$ cat src/rtl/bitmap_scanline_reader.sv
// Fetches one 1bpp bitmap scanline per line_start and serializes it into a per-pixel stream.
// Define BITMAP_CLEAR_ON_READ_EN to zero each word in RAM the cycle after its read data returns.
module bitmap_scanline_reader #(
  parameter int unsigned ADDRESS_LENGTH = 14,
  parameter int unsigned DATA_WIDTH     = 32,
  parameter int unsigned WORDS_PER_LINE = 24,
  parameter int unsigned LINES          = 576
) (
  input  logic                      clk,
  input  logic                      resetn,
  input  logic                      frame_start,
  input  logic                      line_start,
  input  logic                      pixel_en,
  output logic                      mem_rd_en,
  output logic [ADDRESS_LENGTH-1:0] mem_addr,
  input  logic [DATA_WIDTH-1:0]     mem_rd_data,
  output logic                      mem_wr_en,
  output logic [DATA_WIDTH-1:0]     mem_wr_data,
  output logic                      pixel_on,
  output logic                      pixel_valid,
  output logic                      line_done,
  output logic                      underrun
);

  localparam int unsigned PIX_PER_LINE = WORDS_PER_LINE * DATA_WIDTH;
  localparam int unsigned ROW_W        = $clog2(LINES + 1);
  localparam int unsigned COL_W        = $clog2(PIX_PER_LINE);
  localparam int unsigned IDX_W        = $clog2(WORDS_PER_LINE + 1);
  localparam int unsigned CNT_W        = $clog2(DATA_WIDTH + 1);
`ifdef BITMAP_CLEAR_ON_READ_EN
  localparam bit CLEAR_EN = 1'b1;
`else
  localparam bit CLEAR_EN = 1'b0;
`endif

  typedef enum logic [1:0] {ST_IDLE, ST_ACTIVE, ST_DONE} state_e;

  state_e                    state_q, state_d;
  logic [ROW_W-1:0]          row_q, row_d;
  logic [ADDRESS_LENGTH-1:0] base_q, base_d;
  logic [IDX_W-1:0]          word_idx_q, word_idx_d;
  logic [COL_W-1:0]          col_q, col_d;
  logic [DATA_WIDTH-1:0]     sh_q, sh_d;
  logic [CNT_W-1:0]          sh_cnt_q, sh_cnt_d;
  logic [DATA_WIDTH-1:0]     nx_q, nx_d;
  logic                      nx_full_q, nx_full_d;
  logic                      rd_pend_q, rd_pend_d;
  logic [ADDRESS_LENGTH-1:0] pend_addr_q, pend_addr_d;
  logic                      mem_rd_en_q, mem_rd_en_d;
  logic [ADDRESS_LENGTH-1:0] mem_addr_q, mem_addr_d;
  logic                      mem_wr_en_q, mem_wr_en_d;
  logic                      pixel_on_q, pixel_on_d;
  logic                      pixel_valid_q, pixel_valid_d;
  logic                      line_done_q, line_done_d;
  logic                      underrun_q, underrun_d;

  logic       is_active, sh_full, consume, line_end, start_line, data_accept;
  logic [2:0] occupancy;

  assign is_active   = (state_q == ST_ACTIVE);
  assign sh_full     = (sh_cnt_q != '0);
  assign consume     = is_active && pixel_en && sh_full && !frame_start;
  assign line_end    = consume && (col_q == COL_W'(PIX_PER_LINE - 1));
  assign start_line  = (state_q == ST_IDLE) && line_start && !frame_start && (row_q != ROW_W'(LINES));
  // A word returning after the line has ended (or was aborted) is dropped.
  assign data_accept = is_active && rd_pend_q && !frame_start && !line_end;
  assign occupancy   = 3'(sh_full) + 3'(nx_full_q) + 3'(mem_rd_en_q) + 3'(rd_pend_q);

  // State register
  always_ff @(posedge clk) begin
    if (!resetn) state_q <= ST_IDLE;
    else         state_q <= state_d;
  end

  // Next-state logic
  always_comb begin
    state_d = state_q;
    if (frame_start) begin
      state_d = ST_IDLE;
    end else begin
      case (state_q)
        ST_IDLE:   if (line_start) state_d = (row_q == ROW_W'(LINES)) ? ST_DONE : ST_ACTIVE;
        ST_ACTIVE: if (line_end) state_d = ST_IDLE;
        ST_DONE:   state_d = ST_DONE;
        default:   state_d = ST_IDLE;
      endcase
    end
  end

  // Fetch, buffering, serialization and output next-values
  always_comb begin
    row_d         = row_q;
    base_d        = base_q;
    word_idx_d    = word_idx_q;
    col_d         = col_q;
    sh_d          = sh_q;
    sh_cnt_d      = sh_cnt_q;
    nx_d          = nx_q;
    nx_full_d     = nx_full_q;
    rd_pend_d     = mem_rd_en_q;
    pend_addr_d   = mem_rd_en_q ? mem_addr_q : pend_addr_q;
    mem_rd_en_d   = 1'b0;
    mem_addr_d    = mem_addr_q;
    mem_wr_en_d   = 1'b0;
    pixel_on_d    = 1'b0;
    pixel_valid_d = 1'b0;
    line_done_d   = 1'b0;
    underrun_d    = underrun_q;

    if (consume) begin
      pixel_on_d    = sh_q[0];
      pixel_valid_d = 1'b1;
      col_d         = col_q + COL_W'(1);
      if (sh_cnt_q == CNT_W'(1) && nx_full_q) begin
        sh_d      = nx_q;
        sh_cnt_d  = CNT_W'(DATA_WIDTH);
        nx_full_d = 1'b0;
      end else begin
        sh_d     = sh_q >> 1;
        sh_cnt_d = sh_cnt_q - CNT_W'(1);
      end
    end else if (is_active && pixel_en && !frame_start) begin
      pixel_valid_d = 1'b1;
      underrun_d    = 1'b1;
    end

    if (data_accept) begin
      if (sh_cnt_d == '0) begin
        sh_d     = mem_rd_data;
        sh_cnt_d = CNT_W'(DATA_WIDTH);
      end else begin
        nx_d      = mem_rd_data;
        nx_full_d = 1'b1;
      end
      mem_wr_en_d = CLEAR_EN;
      if (CLEAR_EN) mem_addr_d = pend_addr_q;
    end

    // The address port is shared, so a clear-write cycle stalls the read.
    if (start_line) begin
      mem_rd_en_d = 1'b1;
      mem_addr_d  = base_q;
      word_idx_d  = IDX_W'(1);
      col_d       = '0;
      sh_cnt_d    = '0;
      nx_full_d   = 1'b0;
    end else if (is_active && !frame_start && !line_end && !mem_wr_en_d &&
                 (word_idx_q < IDX_W'(WORDS_PER_LINE)) && (occupancy < 3'd2)) begin
      mem_rd_en_d = 1'b1;
      mem_addr_d  = base_q + ADDRESS_LENGTH'(word_idx_q);
      word_idx_d  = word_idx_q + IDX_W'(1);
    end

    if (line_end) begin
      line_done_d = 1'b1;
      row_d       = row_q + ROW_W'(1);
      base_d      = base_q + ADDRESS_LENGTH'(WORDS_PER_LINE);
      sh_cnt_d    = '0;
      nx_full_d   = 1'b0;
    end

    if (frame_start) begin
      row_d         = '0;
      base_d        = '0;
      word_idx_d    = '0;
      col_d         = '0;
      sh_cnt_d      = '0;
      nx_full_d     = 1'b0;
      mem_rd_en_d   = 1'b0;
      mem_wr_en_d   = 1'b0;
      pixel_valid_d = 1'b0;
      pixel_on_d    = 1'b0;
      line_done_d   = 1'b0;
      underrun_d    = 1'b0;
    end
  end

  // Datapath registers
  always_ff @(posedge clk) begin
    if (!resetn) begin
      row_q         <= '0;
      base_q        <= '0;
      word_idx_q    <= '0;
      col_q         <= '0;
      sh_q          <= '0;
      sh_cnt_q      <= '0;
      nx_q          <= '0;
      nx_full_q     <= 1'b0;
      rd_pend_q     <= 1'b0;
      pend_addr_q   <= '0;
      mem_rd_en_q   <= 1'b0;
      mem_addr_q    <= '0;
      mem_wr_en_q   <= 1'b0;
      pixel_on_q    <= 1'b0;
      pixel_valid_q <= 1'b0;
      line_done_q   <= 1'b0;
      underrun_q    <= 1'b0;
    end else begin
      row_q         <= row_d;
      base_q        <= base_d;
      word_idx_q    <= word_idx_d;
      col_q         <= col_d;
      sh_q          <= sh_d;
      sh_cnt_q      <= sh_cnt_d;
      nx_q          <= nx_d;
      nx_full_q     <= nx_full_d;
      rd_pend_q     <= rd_pend_d;
      pend_addr_q   <= pend_addr_d;
      mem_rd_en_q   <= mem_rd_en_d;
      mem_addr_q    <= mem_addr_d;
      mem_wr_en_q   <= mem_wr_en_d;
      pixel_on_q    <= pixel_on_d;
      pixel_valid_q <= pixel_valid_d;
      line_done_q   <= line_done_d;
      underrun_q    <= underrun_d;
    end
  end

  assign mem_rd_en   = mem_rd_en_q;
  assign mem_addr    = mem_addr_q;
  assign mem_wr_en   = mem_wr_en_q;
  assign mem_wr_data = '0;
  assign pixel_on    = pixel_on_q;
  assign pixel_valid = pixel_valid_q;
  assign line_done   = line_done_q;
  assign underrun    = underrun_q;

endmodule

$ cat config.mk
export PLATFORM = ihp-sg13g2
export DESIGN_NAME = bitmap_scanline_reader
export DESIGN_NICKNAME = d
export VERILOG_FILES = /design/src/rtl/bitmap_scanline_reader.sv
export SDC_FILE = /design/constraint.sdc
export NUM_CORES = 1
export LEC_CHECK = 0
export BUFFER_PORTS_ARGS = -buffer_cell sg13g2_buf_2
export CORE_MARGIN = 20
export CORE_UTILIZATION = 30
export DETAILED_ROUTE_END_ITERATION = 8
export SLEW_MARGIN = 20
export SYNTH_ARGS = -nofsm -noshare
export SYNTH_HDL_FRONTEND = slang
export SYNTH_SLANG_ARGS = --single-unit
$ cat constraint.sdc
create_clock -name clk -period 3.8 [get_ports clk]
set_input_delay 0.57 -clock clk [delete_from_list [all_inputs] [get_ports clk]]
set_output_delay 0.57 -clock clk [all_outputs]
set_load 0.1 [all_outputs]
$ cat ihp-sg13g2_excerpts/config.mk
# Some lines of ihp-sg13g2/config.mk
# A value set with ?= is a default, which the design's own settings replace.
export DONT_USE_CELLS += \
sg13g2_lgcp_1 \
sg13g2_sighold \
sg13g2_slgcp_1 \
sg13g2_dfrbp_2
export IO_PLACER_V ?= Metal2
export IO_PLACER_H ?= Metal3
export CORE_MARGIN ?= 17.5
export PLACE_DENSITY ?= 0.65
export MIN_ROUTING_LAYER    ?= Metal2
export MAX_ROUTING_LAYER    ?= Metal5
$ cat ihp-sg13g2_excerpts/tech.lef
# Some lines of ihp-sg13g2/lef/sg13g2_tech.lef
LAYER Metal2
  TYPE ROUTING ;
  DIRECTION VERTICAL ;
  PITCH 0.48 ;
  WIDTH 0.20 ;
END Metal2
LAYER Metal3
  TYPE ROUTING ;
  DIRECTION HORIZONTAL ;
  PITCH 0.42 ;
  WIDTH 0.20 ;
END Metal3
LAYER Metal4
  TYPE ROUTING ;
  DIRECTION VERTICAL ;
  PITCH 0.48 ;
  WIDTH 0.20 ;
END Metal4
LAYER Metal5
  TYPE ROUTING ;
  DIRECTION HORIZONTAL ;
  PITCH 0.42 ;
  WIDTH 0.20 ;
END Metal5
# Some lines of ihp-sg13g2/lef/sg13g2_stdcell.lef
SITE CoreSite
  CLASS CORE ;
  SIZE 0.48 BY 3.78 ;
END CoreSite
$ cat ihp-sg13g2_excerpts/setRC.tcl
# Some lines of ihp-sg13g2/setRC.tcl
# Resistance in kohm and capacitance in pF, per um of wire. Final timing uses extracted values instead.
set_layer_rc -layer Metal2 -resistance 2.53519E-03 -capacitance 1.69121E-04
set_layer_rc -layer Metal3 -resistance 1.54329E-03 -capacitance 1.82832E-04
set_layer_rc -layer Metal4 -resistance 6.31424E-04 -capacitance 1.66454E-04
set_layer_rc -layer Metal5 -resistance 6.84051E-04 -capacitance 8.57431E-05
set_wire_rc -signal -resistance 2.07259E-03 -capacitance 1.73072E-04
set_wire_rc -clock -resistance 2.48603E-03 -capacitance 1.44812E-04
$ cat ihp-sg13g2_excerpts/cells.lib
/* An excerpt, not the whole library; the values are those that the flow read. Cells: for some kinds
   of gate, the type with the most instances after synthesis of run 1. Some cells of the worst setup
   path after layout of run 1 are included. Delay tables are given for some arcs of that path, cut
   to the rows and columns near its slews and loads. Of an arc's conditions, only those that set its
   delay on the path are kept. Other cells, attributes and tables are omitted. */
/* ihp-sg13g2/lib/sg13g2_stdcell_typ_1p20V_25C.lib */
library (sg13g2_stdcell_typ_1p20V_25C) {
  delay_model : table_lookup;
  capacitive_load_unit (1,pf);
  leakage_power_unit : "1pW";
  time_unit : "1ns";
  voltage_unit : "1V";
  nom_temperature : 25;
  nom_voltage : 1.2;
  operating_conditions (sg13g2_stdcell_typ_1p20V_25C) {
    process : 1;
    temperature : 25;
    voltage : 1.2;
  }
  lu_table_template (TIMING_DELAY_7x7ds1) {
    variable_1 : input_net_transition;
    variable_2 : total_output_net_capacitance;
  }
  cell (sg13g2_and2_1) {
    area : 9.072;
    cell_leakage_power : 137.61;
    pin (X) {
      direction : "output";
      function : "(A*B)";
    }
    pin (A) {
      direction : "input";
      capacitance : 0.00254256;
      rise_capacitance : 0.00254437;
      fall_capacitance : 0.00254074;
    }
    pin (B) {
      direction : "input";
      capacitance : 0.00253612;
      rise_capacitance : 0.0025895;
      fall_capacitance : 0.00248274;
    }
  }
  cell (sg13g2_buf_1) {
    area : 7.2576;
    cell_leakage_power : 110.317;
    pin (X) {
      direction : "output";
      function : "A";
      timing () {
        related_pin : "A";
        timing_sense : positive_unate;
        timing_type : combinational;
        cell_fall (TIMING_DELAY_7x7ds1) {
          index_1 ("0.0966, 0.174, 0.3294, 0.6408");
          index_2 ("0.039, 0.0648");
          values ( \
            "0.177085, 0.234525", \
            "0.198522, 0.256115", \
            "0.229552, 0.287209", \
            "0.27227, 0.32979" \
          );
        }
      }
    }
    pin (A) {
      direction : "input";
      capacitance : 0.00226339;
      rise_capacitance : 0.00229273;
      fall_capacitance : 0.00223405;
    }
  }
  cell (sg13g2_dfrbpq_1) {
    area : 48.9888;
    cell_leakage_power : 510.516;
    pin (Q) {
      direction : "output";
      function : "IQ";
      timing () {
        related_pin : "CLK";
        timing_sense : non_unate;
        timing_type : rising_edge;
        cell_fall (TIMING_DELAY_7x7ds1) {
          index_1 ("0.0186, 0.0966, 0.174");
          index_2 ("0.001, 0.0234, 0.039");
          values ( \
            "0.154285, 0.209118, 0.243731", \
            "0.191894, 0.246853, 0.281603", \
            "0.217177, 0.272107, 0.306819" \
          );
        }
      }
    }
    pin (CLK) {
      direction : "input";
      capacitance : 0.00276968;
      rise_capacitance : 0.00296935;
      fall_capacitance : 0.00253673;
    }
    pin (D) {
      direction : "input";
      capacitance : 0.00141962;
      rise_capacitance : 0.00140953;
      fall_capacitance : 0.00142972;
    }
    pin (RESET_B) {
      direction : "input";
      capacitance : 0.00508666;
      rise_capacitance : 0.00509659;
      fall_capacitance : 0.00507838;
    }
    ff (IQ,IQN) {
      clear : "RESET_B'";
      clocked_on : "CLK";
      next_state : "D";
    }
  }
  cell (sg13g2_mux2_1) {
    area : 18.144;
    pin (X) {
      direction : "output";
      function : "(!S*A0)+(S*A1)";
      timing () {
        related_pin : "S";
        timing_sense : negative_unate;
        timing_type : combinational;
        when : "(A0 * !A1)";
        cell_rise (TIMING_DELAY_7x7ds1) {
          index_1 ("0.0966, 0.174, 0.3294");
          index_2 ("0.001, 0.0234, 0.039");
          values ( \
            "0.148863, 0.218209, 0.261906", \
            "0.169573, 0.238893, 0.282511", \
            "0.198968, 0.268352, 0.312032" \
          );
        }
      }
    }
    pin (A0) {
      direction : "input";
      capacitance : 0.00278055;
      rise_capacitance : 0.00282301;
      fall_capacitance : 0.00273808;
    }
    pin (A1) {
      direction : "input";
      capacitance : 0.00288461;
      rise_capacitance : 0.0029269;
      fall_capacitance : 0.00284232;
    }
    pin (S) {
      direction : "input";
      capacitance : 0.00505031;
      rise_capacitance : 0.00509659;
      fall_capacitance : 0.00500403;
    }
  }
  cell (sg13g2_nand3_1) {
    area : 9.072;
    pin (Y) {
      direction : "output";
      function : "!(A*B*C)";
      timing () {
        related_pin : "B";
        timing_sense : negative_unate;
        timing_type : combinational;
        cell_fall (TIMING_DELAY_7x7ds1) {
          index_1 ("0.0186, 0.0966");
          index_2 ("0.0234, 0.039, 0.0648");
          values ( \
            "0.188643, 0.281644, 0.435409", \
            "0.223065, 0.316535, 0.470481" \
          );
        }
      }
    }
    pin (A) {
      direction : "input";
      capacitance : 0.00287977;
      rise_capacitance : 0.00291574;
      fall_capacitance : 0.0028438;
    }
    pin (B) {
      direction : "input";
      capacitance : 0.00300949;
      rise_capacitance : 0.00311491;
      fall_capacitance : 0.00290407;
    }
    pin (C) {
      direction : "input";
      capacitance : 0.00297917;
      rise_capacitance : 0.00310025;
      fall_capacitance : 0.00285809;
    }
  }
  cell (sg13g2_nor2_1) {
    area : 7.2576;
    cell_leakage_power : 82.9235;
    pin (Y) {
      direction : "output";
      function : "!(A+B)";
    }
    pin (A) {
      direction : "input";
      capacitance : 0.00304068;
      rise_capacitance : 0.00301218;
      fall_capacitance : 0.00306918;
    }
    pin (B) {
      direction : "input";
      capacitance : 0.00291906;
      rise_capacitance : 0.00299277;
      fall_capacitance : 0.00284534;
    }
  }
  cell (sg13g2_nor3_1) {
    area : 9.072;
    pin (Y) {
      direction : "output";
      function : "!(A+B+C)";
      timing () {
        related_pin : "C";
        timing_sense : negative_unate;
        timing_type : combinational;
        cell_rise (TIMING_DELAY_7x7ds1) {
          index_1 ("0.0186, 0.0966");
          index_2 ("0.0234, 0.039, 0.0648");
          values ( \
            "0.255903, 0.392517, 0.618077", \
            "0.28532, 0.42247, 0.648649" \
          );
        }
      }
    }
    pin (A) {
      direction : "input";
      capacitance : 0.00301098;
      rise_capacitance : 0.00297013;
      fall_capacitance : 0.00305182;
    }
    pin (B) {
      direction : "input";
      capacitance : 0.00302226;
      rise_capacitance : 0.00301265;
      fall_capacitance : 0.00303188;
    }
    pin (C) {
      direction : "input";
      capacitance : 0.00289876;
      rise_capacitance : 0.00297618;
      fall_capacitance : 0.00282134;
    }
  }
  cell (sg13g2_or4_1) {
    area : 14.5152;
    pin (X) {
      direction : "output";
      function : "(A+B+C+D)";
      timing () {
        related_pin : "A";
        timing_sense : positive_unate;
        timing_type : combinational;
        cell_fall (TIMING_DELAY_7x7ds1) {
          index_1 ("0.0186, 0.0966");
          index_2 ("0.001, 0.0234");
          values ( \
            "0.186325, 0.273292", \
            "0.21251, 0.299456" \
          );
        }
      }
    }
    pin (A) {
      direction : "input";
      capacitance : 0.00258785;
      rise_capacitance : 0.00260102;
      fall_capacitance : 0.00257468;
    }
    pin (B) {
      direction : "input";
      capacitance : 0.00249715;
      rise_capacitance : 0.00253225;
      fall_capacitance : 0.00246206;
    }
    pin (C) {
      direction : "input";
      capacitance : 0.00246439;
      rise_capacitance : 0.00251537;
      fall_capacitance : 0.00241342;
    }
    pin (D) {
      direction : "input";
      capacitance : 0.00238229;
      rise_capacitance : 0.00248657;
      fall_capacitance : 0.00227801;
    }
  }
}
Yosys cells after proc, flatten, opt, wreduce, memory -nomap -nowiden
Cells that the tools add are included.
{"block": "totals", "reg_bits": 132, "in_bits": 37, "out_inout_bits": 52, "word_cells": 93}
{"block": "op_classes", "addsub": 9, "magnitude_cmp": 2, "eq_ne": 8, "muxes": 25, "bitwise_logic": 3, "n_reduce_logical": 29}
{"op": "$mux W32", "count": 4}
{"op": "$mux W14", "count": 2}
{"op": "$mux W6", "count": 4}
{"op": "$add A10 B1 Y10 const B", "count": 2}
{"op": "$eq A10 B10 Y1 const B", "count": 2}
{"op": "$logic_and A1 B1 Y1", "count": 16}
{"op": "$add A14 B5 Y14", "count": 1}
{"op": "$add A14 B5 Y14 const B", "count": 1}
{"op": "$mux W1", "count": 11}
{"op": "$ne A10 B10 Y1 const B", "count": 1}
{"op": "$eq A6 B1 Y1 const B", "count": 1}
{"op": "$logic_not A6 Y1", "count": 1}
{"op": "$mux W2", "count": 3}
{"op": "$pmux W2 S3", "count": 1}
{"op": "$reduce_and A2 Y1", "count": 3}
{"op": "$reduce_bool A6 Y1", "count": 1}
{"op": "$reduce_or A3 Y1", "count": 2}
{"op": "$sub A6 B1 Y6 const B", "count": 1}
{"op": "$add A5 B1 Y5 const B", "count": 1}
{"op": "$lt A5 B5 Y1 const B", "count": 1}
{"op": "$reduce_or A4 Y1", "count": 1}
{"op": "$add A2 B1 Y3", "count": 1}
{"op": "$add A3 B1 Y3", "count": 1}
{"op": "$lt A3 B2 Y1 const B", "count": 1}
{"op": "10 further kinds", "count": 13}

Logic depth before layout (Yosys ltp)
Gate-level depths: netlist of run 1.
{"block": "depth", "ltp_word": 11, "mapped_depth": 11, "ltp_nobuf": 6}

Least setup slack after synthesis of run 1
No wires, ideal clock.
{"block": "synth_path", "path_kind": "in2reg", "from": "in frame_start", "to": "reg nx_q[10]", "setup_ps": 117, "arrival_ps": 1761, "required_ps": 3683, "path_slack_ps": 1922, "stages": 11, "path_buffers": 5, "cell_sequence": "buf_4 > nor2b_2 > nand4_1 > buf_8 > or3_2 > buf_4 > nand3_1 > buf_2 > buf_4 > mux2_1 > and2_1"}
{"block": "synth_between", "elab_chain_cells": 6, "elab_cells_between_ends": 10, "classes_between": "mux (1); bitwise (1); reduce/logical (8)"}
{"item": "start, declared", "line_no": "11", "rtl": "input logic frame_start,"}
{"item": "$logic_not A1 Y1 *", "line_no": "62, 66"}
{"item": "$logic_and A1 B1 Y1", "line_no": "62", "rtl": "assign consume = is_active && pixel_en && sh_full && !frame_start;"}
{"item": "$mux W6 or $logic_and A1 B1 Y1 (tied branches)", "line_no": "110, 63"}
{"item": "$logic_not A6 Y1 or $logic_not A1 Y1 (tied branches)", "line_no": "128, 66"}
{"item": "$not A1 Y1 (no line) or $logic_and A1 B1 Y1 (tied branches)"}
{"item": "$reduce_and A2 Y1 (no line) *"}
{"item": "end signal, assigned", "line_no": "205", "rtl": "nx_q <= nx_d;"}
{"item": "end, declared", "line_no": "45", "rtl": "logic [DATA_WIDTH-1:0] nx_q, nx_d;"}
Every way passes the cells marked *; elsewhere a longest branch is shown, timed or not.
A chain may end at the register's enable or synchronous reset.

Worst setup path after layout of run 1
{"block": "layout_path", "from": "reg sh_cnt_q[1]", "to": "reg nx_q[18]"}
{"block": "layout_between", "elab_chain_cells": 7, "elab_cells_between_ends": 14, "classes_between": "add/sub (1); eq/ne (1); mux (2); bitwise (1); reduce/logical (9)"}
{"item": "start, declared", "line_no": "44", "rtl": "logic [CNT_W-1:0] sh_cnt_q, sh_cnt_d;"}
{"item": "start signal, assigned", "line_no": "204", "rtl": "sh_cnt_q <= sh_cnt_d;"}
{"item": "branches (longest 6 deep; another with $sub A6 B1 Y6)"}
{"item": "$reduce_and A2 Y1 (no line) *"}
Every way passes the cells marked *.

The excerpt's cells in the synthesized netlist of run 1
{"cell": "dfrbpq_1", "count": 129, "area_um2": 6319.6}
{"cell": "buf_1", "count": 80, "area_um2": 580.6}
{"cell": "and2_1", "count": 73, "area_um2": 662.3}
{"cell": "nor2_1", "count": 62, "area_um2": 450.0}
{"cell": "mux2_1", "count": 35, "area_um2": 635.0}
{"cell": "nand3_1", "count": 20, "area_um2": 181.4}
{"cell": "nor3_1", "count": 14, "area_um2": 127.0}
{"cell": "or4_1", "count": 1, "area_um2": 14.5}
{"cell": "types not in the excerpt (29)", "count": 339, "area_um2": 3561.6}
{"cell": "all cells", "count": 753, "area_um2": 12532.0}

Worst setup path after layout of run 1, arc by arc
With extracted wires. A load is pins plus wire; the timer also models wire resistance, so a delay can differ from the table's value at that load.
{"block": "layout_path_start", "path_kind": "reg2reg", "launch_clock_arrival_ns": 0.3615}
{"cell": "dfrbpq_1", "arc": "CLK->Q", "edge_in_out": "rise->fall", "wire_delay_in_ns": 0.0000, "input_slew_ns": 0.0230, "fanout": 5, "load_pF": 0.0256, "arc_delay_ns": 0.2160}
{"cell": "or4_1", "arc": "A->X", "edge_in_out": "fall->fall", "wire_delay_in_ns": 0.0003, "input_slew_ns": 0.0843, "fanout": 3, "load_pF": 0.0131, "arc_delay_ns": 0.2554}
{"cell": "nor3_1", "arc": "C->Y", "edge_in_out": "fall->rise", "wire_delay_in_ns": 0.0002, "input_slew_ns": 0.0740, "fanout": 8, "load_pF": 0.0390, "arc_delay_ns": 0.4136}
{"cell": "or3_2", "arc": "A->X", "edge_in_out": "rise->rise", "wire_delay_in_ns": 0.0005, "input_slew_ns": 0.5056, "fanout": 4, "load_pF": 0.0159, "arc_delay_ns": 0.2621}
{"cell": "nand3_1", "arc": "B->Y", "edge_in_out": "rise->fall", "wire_delay_in_ns": 0.0001, "input_slew_ns": 0.0596, "fanout": 8, "load_pF": 0.0511, "arc_delay_ns": 0.3713}
{"cell": "buf_1", "arc": "A->X", "edge_in_out": "fall->fall", "wire_delay_in_ns": 0.0013, "input_slew_ns": 0.4324, "fanout": 8, "load_pF": 0.0543, "arc_delay_ns": 0.2769}
{"cell": "buf_1", "arc": "A->X", "edge_in_out": "fall->fall", "wire_delay_in_ns": 0.0013, "input_slew_ns": 0.1746, "fanout": 8, "load_pF": 0.0497, "arc_delay_ns": 0.2221}
{"cell": "mux2_1", "arc": "S->X", "edge_in_out": "fall->rise", "wire_delay_in_ns": 0.0008, "input_slew_ns": 0.1590, "fanout": 1, "load_pF": 0.0033, "arc_delay_ns": 0.1728}
{"cell": "and2_1", "arc": "B->X", "edge_in_out": "rise->rise", "wire_delay_in_ns": 0.0000, "input_slew_ns": 0.0338, "fanout": 1, "load_pF": 0.0032, "arc_delay_ns": 0.0837}
{"block": "layout_path_end", "arrival_ns": 2.6398, "required_ns": 4.0482, "path_slack_ns": 1.4083}

==> results.md, run 1 <==
- First-pass GRT wire length: 34200 um
- Largest family of logic cells by synthesized area: simple AND/OR/NAND/NOR gates
- Grt total ovfl: 0
- Metal4 wire length: 170 um
- Leading area contributor after synthesis: dfrbpq_1
- CP endpoint kind: flop
- Hold Crit Class: flop to flop
- Setup Total Neg Slack: 0 ps
- Final instance area: 0.0153 mm2
- Peak VDD IR: 0.00451 V
- Unrepaired setup endpoints after global routing: no
- Core area: 0.0409 mm2
- Max-fanout violation count: 1
- CP startpoint kind: flop
- WP data arrival: 2640 ps
- CP Max Fanout: 8
- Routed Antenna Nets: 0
- Multi-input gate area in the final layout: 0.00537 mm2
- Register area: 0.00632 mm2
- Max Clock Freq: 418 MHz
- Post-DR vias/cell: 5.15
- Root buffer cell: buf_8
- Routed wire length on Metal3: 9610 um
- Clock Path Buffers: 3
- Main synth FF type: dfrbpq_1
- GR Util All Layers: 4.99%
- Seq cells post-synth: 129
- Fin util: 37.5%
- Post-CTS setup buffer count: 0
- P_leak: 1670 nW
- Routability cong.: 0.481
- Chip height: 244 um
- CTS Hold Bufs: 0
- Failing checks: fanout limit
- Leading post-synthesis cells by cell area: dfrbpq_1 50%, and2_1 5.3%, mux2_1 5.1%
- Antenna fix cells: 0
- Critical Path RT: 4050 ps
- CTS Buf Count: 49
- Final setup vio count: 0
- Fin nets: 1019
- Initial antenna violation count: 0
- DR iter-0 viols: 161
- Actual slew at the worst max-slew pin: 506 ps
- # fillers: 2581
- Yosys warns: 1
- H-tree depth: 5
- Share of cells above drive strength 1: 11.4%
- Via count: 5051
- Clock sink count: 129
- Top-area cell type share of the netlist area: 50.4%
- DRC Markers: 0
- Drt pass-1 iters: 4
- DIE WIDTH: 244 um
- Routed WL: 22100 um
- Syn avg cell area: 16.6 um2
- Area delta synth->final: 22.4%
- Area after DPL: 0.0138 mm2
- Boundary pin count: 89
- Most frequent cell after synthesis: dfrbpq_1
- Tap cells: 0
- Post-CTS resize count: 0
- Most instantiated cells after synthesis: 129 x dfrbpq_1, 80 x buf_1, 73 x and2_1
- Final period util: 62.9%
- Post-Place Worst Slack: 1360 ps
- Clock Latency Late Sink: 370 ps
- Final slew viol count: 0
- Row cnt: 53
- CP Class: flop to flop
- Multiplexer share of the synthesized area: 5.07%
- IO buf count: 55
- Simple-Gate Fraction of Synth Area: 22.2%
- Vias in the first global route: 5367
- Rel. slew slack: 79.8%
- Starting Density: 30.7%
- Tmin final: 2390 ps
- Cell Area, Synth: 0.0125 mm2
- Fin. Hold Viols: 0
- Synth Instances: 753
- Wl on Metal2: 12300 um
- Die ar.: 0.0597 mm2
- Hold WS: 272 ps
- CTS tree: built
- XOR/XNOR share of the synthesized area: 5.21%
- Sequential area share after synthesis: 50.4%
- Outcome: finished, violations left
- DP Wirelength: 17000 um
- Compound-Gate Fraction of Synth Area: 10.4%
- Slack of the critical path: 1410 ps
- Skew final: 10.5 ps
- Worst-path clk slew: 20 ps
- Pwr dens: 246 mW/mm2
- WL/cell: 22.5 um
- Max-Cap Viols: 0
- Largest net degree at the start of global routing: 17
- Count of cell types in the netlist: 37
-- routing by layer --
layer | vias up | part of all wire, % | track usage, %
Metal5 | - | 0 | 0
Metal4 | 0 | 0.77 | 0
Metal2 | 2122 | 56 | 12.2
Metal1 | 2887 | - | -
Metal3 | 42 | 43 | 8.19
-- sequential cells by signal (all words and copies together), names as in the netlist --
name         flops
underrun         1
mem_rd_en        1
base_q          11
row_q           10
mem_addr        14
rd_pend_q        1
nx_q            32
nx_full_q        1
state_q          2
pixel_valid      1
line_done        1
sh_q            32
col_q           10
pixel_on         1
sh_cnt_q         6
word_idx_q       5
-- per-stage QoR --
stage / std cells / power [mW]
2_1_floorplan: 913 / 2.00
3_3_place_gp: 931 / 2.03
3_5_place_dp: 931 / 2.03
4_1_cts: 981 / 3.79
5_1_grt: 981 / 3.87
6_report: 981 / 3.77
-- where the power goes --
| part | switching, mW | internal [mW] |
|---|---|---|
| registers | 0.00352 | 1.85 |
| logic | 0.138 | 0.0240 |
| clock network | 0.501 | 1.25 |
-- cells in the final DEF (no fill, tap or decap), types with 9 or more instances in the layout --
cell and instances:
inv_1 13, nor2_1 62, a221oi_1 9, buf_8 33, dfrbpq_1 129, nor3_1 14, buf_16 16, tielo 33
and2_1 73, nand2_1 55, o21ai_1 37, a21oi_1 44, buf_1 55, a21o_1 32, tiehi 129, xor2_1 30
xnor2_1 15, nand3_1 20, nand4_1 18, mux2_1 35, nor2b_1 32, buf_2 55
-- critical path, stage by stage (launching register included) --
cell,delay [ps]
dfrbpq_1,220
or4_1,260
nor3_1,410
or3_2,260
nand3_1,370
buf_1,280
buf_1,220
mux2_1,170
and2_1,80
-- path summary, 6_finish.rpt --
check,start,cells after the start,endpoint,slack (ps)
setup / recovery,sh_cnt_q[1]$_SDFF_PP0_,8,nx_q[18]$_SDFFE_PN0P_,1410
hold / removal,sh_q[0]$_SDFF_PN0_,1,pixel_on$_SDFF_PP0_,270
hold reg to reg,sh_q[0]$_SDFF_PN0_,1,pixel_on$_SDFF_PP0_,270
setup reg to reg,sh_cnt_q[1]$_SDFF_PP0_,8,nx_q[18]$_SDFFE_PN0P_,1410
-- kinds of logic after synthesis --
logic type,Yosys count
muxes,35
other,2
DFF,129
xor gates and xnor gates,45
and+or+nand+nor,314
buffers and inverters,104
AOI/OAI and AO/OA,124
-- layout make-up --
cell class	instances	share of cell area (%)
clock buffer	49	9.80
sequential	129	41.2
tie	162	7.66
clock inverter	1	0.0355
multi-input combinational	518	35.0
inverter	12	0.426
timing repair buffer	110	5.85
No activity file was read; power rests on OpenSTA's default activity.
==> run 2: changes to the inputs <==
clock period = 2.1 ns   (was 3.8 ns; I/O delays follow)
==> run 2 against run 1 <==
The run still ends with fanout limit unresolved. Largest cell class unchanged. Via count increased by 5.1%. Final area up 0.84%. Largest power group unchanged. Core utilization grew 0.32 points. Clock skew is 11 ps higher. Critical endpoint is now sh_q[23]$_SDFF_PN0_. Critical path type unchanged.
==> results.md, run 2 (synthesis results as in run 1) <==
- Peak VDD IR: 0.00980 V (was 0.00451 V)
- Final slew viol count: 0 (unchanged)
- Routed WL: 22700 um (was 22100 um)
- Actual slew at the worst max-slew pin: 448 ps (was 506 ps)
- Outcome: finished, violations left (unchanged)
- Post-CTS resize count: 0 (unchanged)
- Fin util: 37.9% (was 37.5%)
- Core area: 0.0409 mm2 (unchanged)
- Critical Path RT: 2350 ps (was 4050 ps)
- Max Clock Freq: 565 MHz (was 418 MHz)
- Worst-path clk slew: 30 ps (was 20 ps)
- Area delta synth->final: 23.4% (was 22.4%)
- DR iter-0 viols: 240 (was 161)
- Post-CTS setup buffer count: 0 (unchanged)
- Final instance area: 0.0155 mm2 (was 0.0153 mm2)
- Most frequent cells in the layout: 129 x dfrbpq_1, 129 x tiehi, 73 x and2_1, 67 x buf_1, 62 x nor2_1 (was 129 x dfrbpq_1, 129 x tiehi, 73 x and2_1, 62 x nor2_1)
- Area after DPL: 0.0140 mm2 (was 0.0138 mm2)
- WL/cell: 22.8 um (was 22.5 um)
- Clock sink count: 129 (unchanged)
- Tap cells: 0 (unchanged)
- DP Wirelength: 17200 um (was 17000 um)
- Gr busiest metal: Metal2 (unchanged)
- Fin nets: 1035 (was 1019)
- Skew final: 21.1 ps (was 10.5 ps)
- CP endpoint kind: flop (unchanged)
- Clock Latency Late Sink: 370 ps (about the same)
- Clock Path Buffers: 3 (unchanged)
- CP Max Fanout: 8 (unchanged)
- CTS Hold Bufs: 0 (unchanged)
- WP data arrival: 2020 ps (was 2640 ps)
- Setup Total Neg Slack: 0 ps (unchanged)
- Antenna fix cells: 0 (unchanged)
- Max-fanout violation count: 1 (unchanged)
- Tmin final: 1770 ps (was 2390 ps)
- Pwr dens: 441 mW/mm2 (was 246 mW/mm2)
- Routed Antenna Nets: 0 (unchanged)
- CP startpoint kind: flop (unchanged)
- Unrepaired setup endpoints after global routing: no (unchanged)
- Root buffer cell: buf_8 (unchanged)
- Routed wire length on Metal3: 10000 um (was 9610 um)
- Grt total ovfl: 0 (unchanged)
- DRC Markers: 0 (unchanged)
- Metal4 wire length: 502 um (was 170 um)
- Failing checks: fanout limit (unchanged)
- Total power: 6.82 mW (was 3.77 mW)
- Hold Crit Class: input pin to flop (was flop to flop)
- Die ar.: 0.0597 mm2 (unchanged)
- GR Util Metal4: 0% (unchanged)
- Share of cells above drive strength 1: 11.6% (was 11.4%)
- Wl on Metal2: 12200 um (was 12300 um)
- Metal3 usage: 8.52% (was 8.19%)
- Routability cong.: 0.498 (was 0.481)
- IO buf count: 55 (unchanged)
- Initial antenna violation count: 0 (unchanged)
- Final setup vio count: 0 (unchanged)
- Vias in the first global route: 5547 (was 5367)
- Max-Cap Viols: 0 (unchanged)
- Drt pass-1 iters: 4 (unchanged)
- GR Util All Layers: 5.22% (was 4.99%)
- DIE WIDTH: 244 um (unchanged)
- Row cnt: 53 (unchanged)
- Starting Density: 30.7% (unchanged)
- Via count: 5310 (was 5051)
- CP Class: flop to flop (unchanged)
- First-pass GRT wire length: 35700 um (was 34200 um)
- CTS Buf Count: 49 (unchanged)
- Largest net degree at the start of global routing: 17 (unchanged)
- H-tree depth: 5 (unchanged)
- Final period util: 84.2% (was 62.9%)
- Boundary pin count: 89 (unchanged)
- Fin. Hold Viols: 0 (unchanged)
- Chip height: 244 um (unchanged)
- P_leak: 1660 nW (was 1670 nW)
- Metal2 usage in global routing: 12.8% (was 12.2%)
- CTS tree: built (unchanged)
- Post-DR vias/cell: 5.33 (was 5.15)
- Hold WS: 145 ps (was 272 ps)
- Rel. slew slack: 82.1% (was 79.8%)
==> run 2: worst paths after layout <==
kind | startpoint | slack (ps) | endpoint | cells after the start
hold / removal | line_start | 150 | state_q[1]$_SDFFE_PP0P_ | 3
setup reg to reg | sh_cnt_q[1]$_SDFF_PP0_ | 330 | sh_q[23]$_SDFF_PN0_ | 9
hold reg to reg | sh_q[0]$_SDFF_PN0_ | 280 | pixel_on$_SDFF_PP0_ | 1
setup / recovery | sh_cnt_q[1]$_SDFF_PP0_ | 330 | sh_q[23]$_SDFF_PN0_ | 9
==> run 2: power breakdown <==
group,internal [mW],total [mW],switching (mW)
clock network,2.26,3.16,0.906
registers,3.35,3.36,0.00644
logic,0.0438,0.295,0.251
total,5.65,6.82,1.16
==> run 2: metal layers <==
metal	up-vias	share of wire [%]
Metal5	-	0.21
Metal1	2926	-
Metal3	59	44
Metal4	2	2.2
Metal2	2323	54
==> run 2: layout make-up <==
cell class,count,area [um2]
Fill cell,2585,25400
Sequential cell,129,6320
Multi-Input combinational cell,518,5370
Clock buffer,49,1500
Tie cell,162,1180
Timing Repair Buffer,126,1030
Inverter,12,65.3
Clock inverter,1,5.44
==> run 2: metrics by stage <==
stage	setup slack, ps	std cells
2_1_floorplan	477	913
3_3_place_gp	348	947
3_5_place_dp	317	947
4_1_cts	306	997
5_1_grt	177	997
6_report	331	997
==> run 2: worst max-delay path, cell delays in order (launching register included) <==
cell	delay, ps
dfrbpq_1	210
or4_1	260
nor3_1	130
buf_1	200
nor3_1	90
nor3_1	110
buf_1	230
buf_1	230
and2_1	130
a21o_1	70
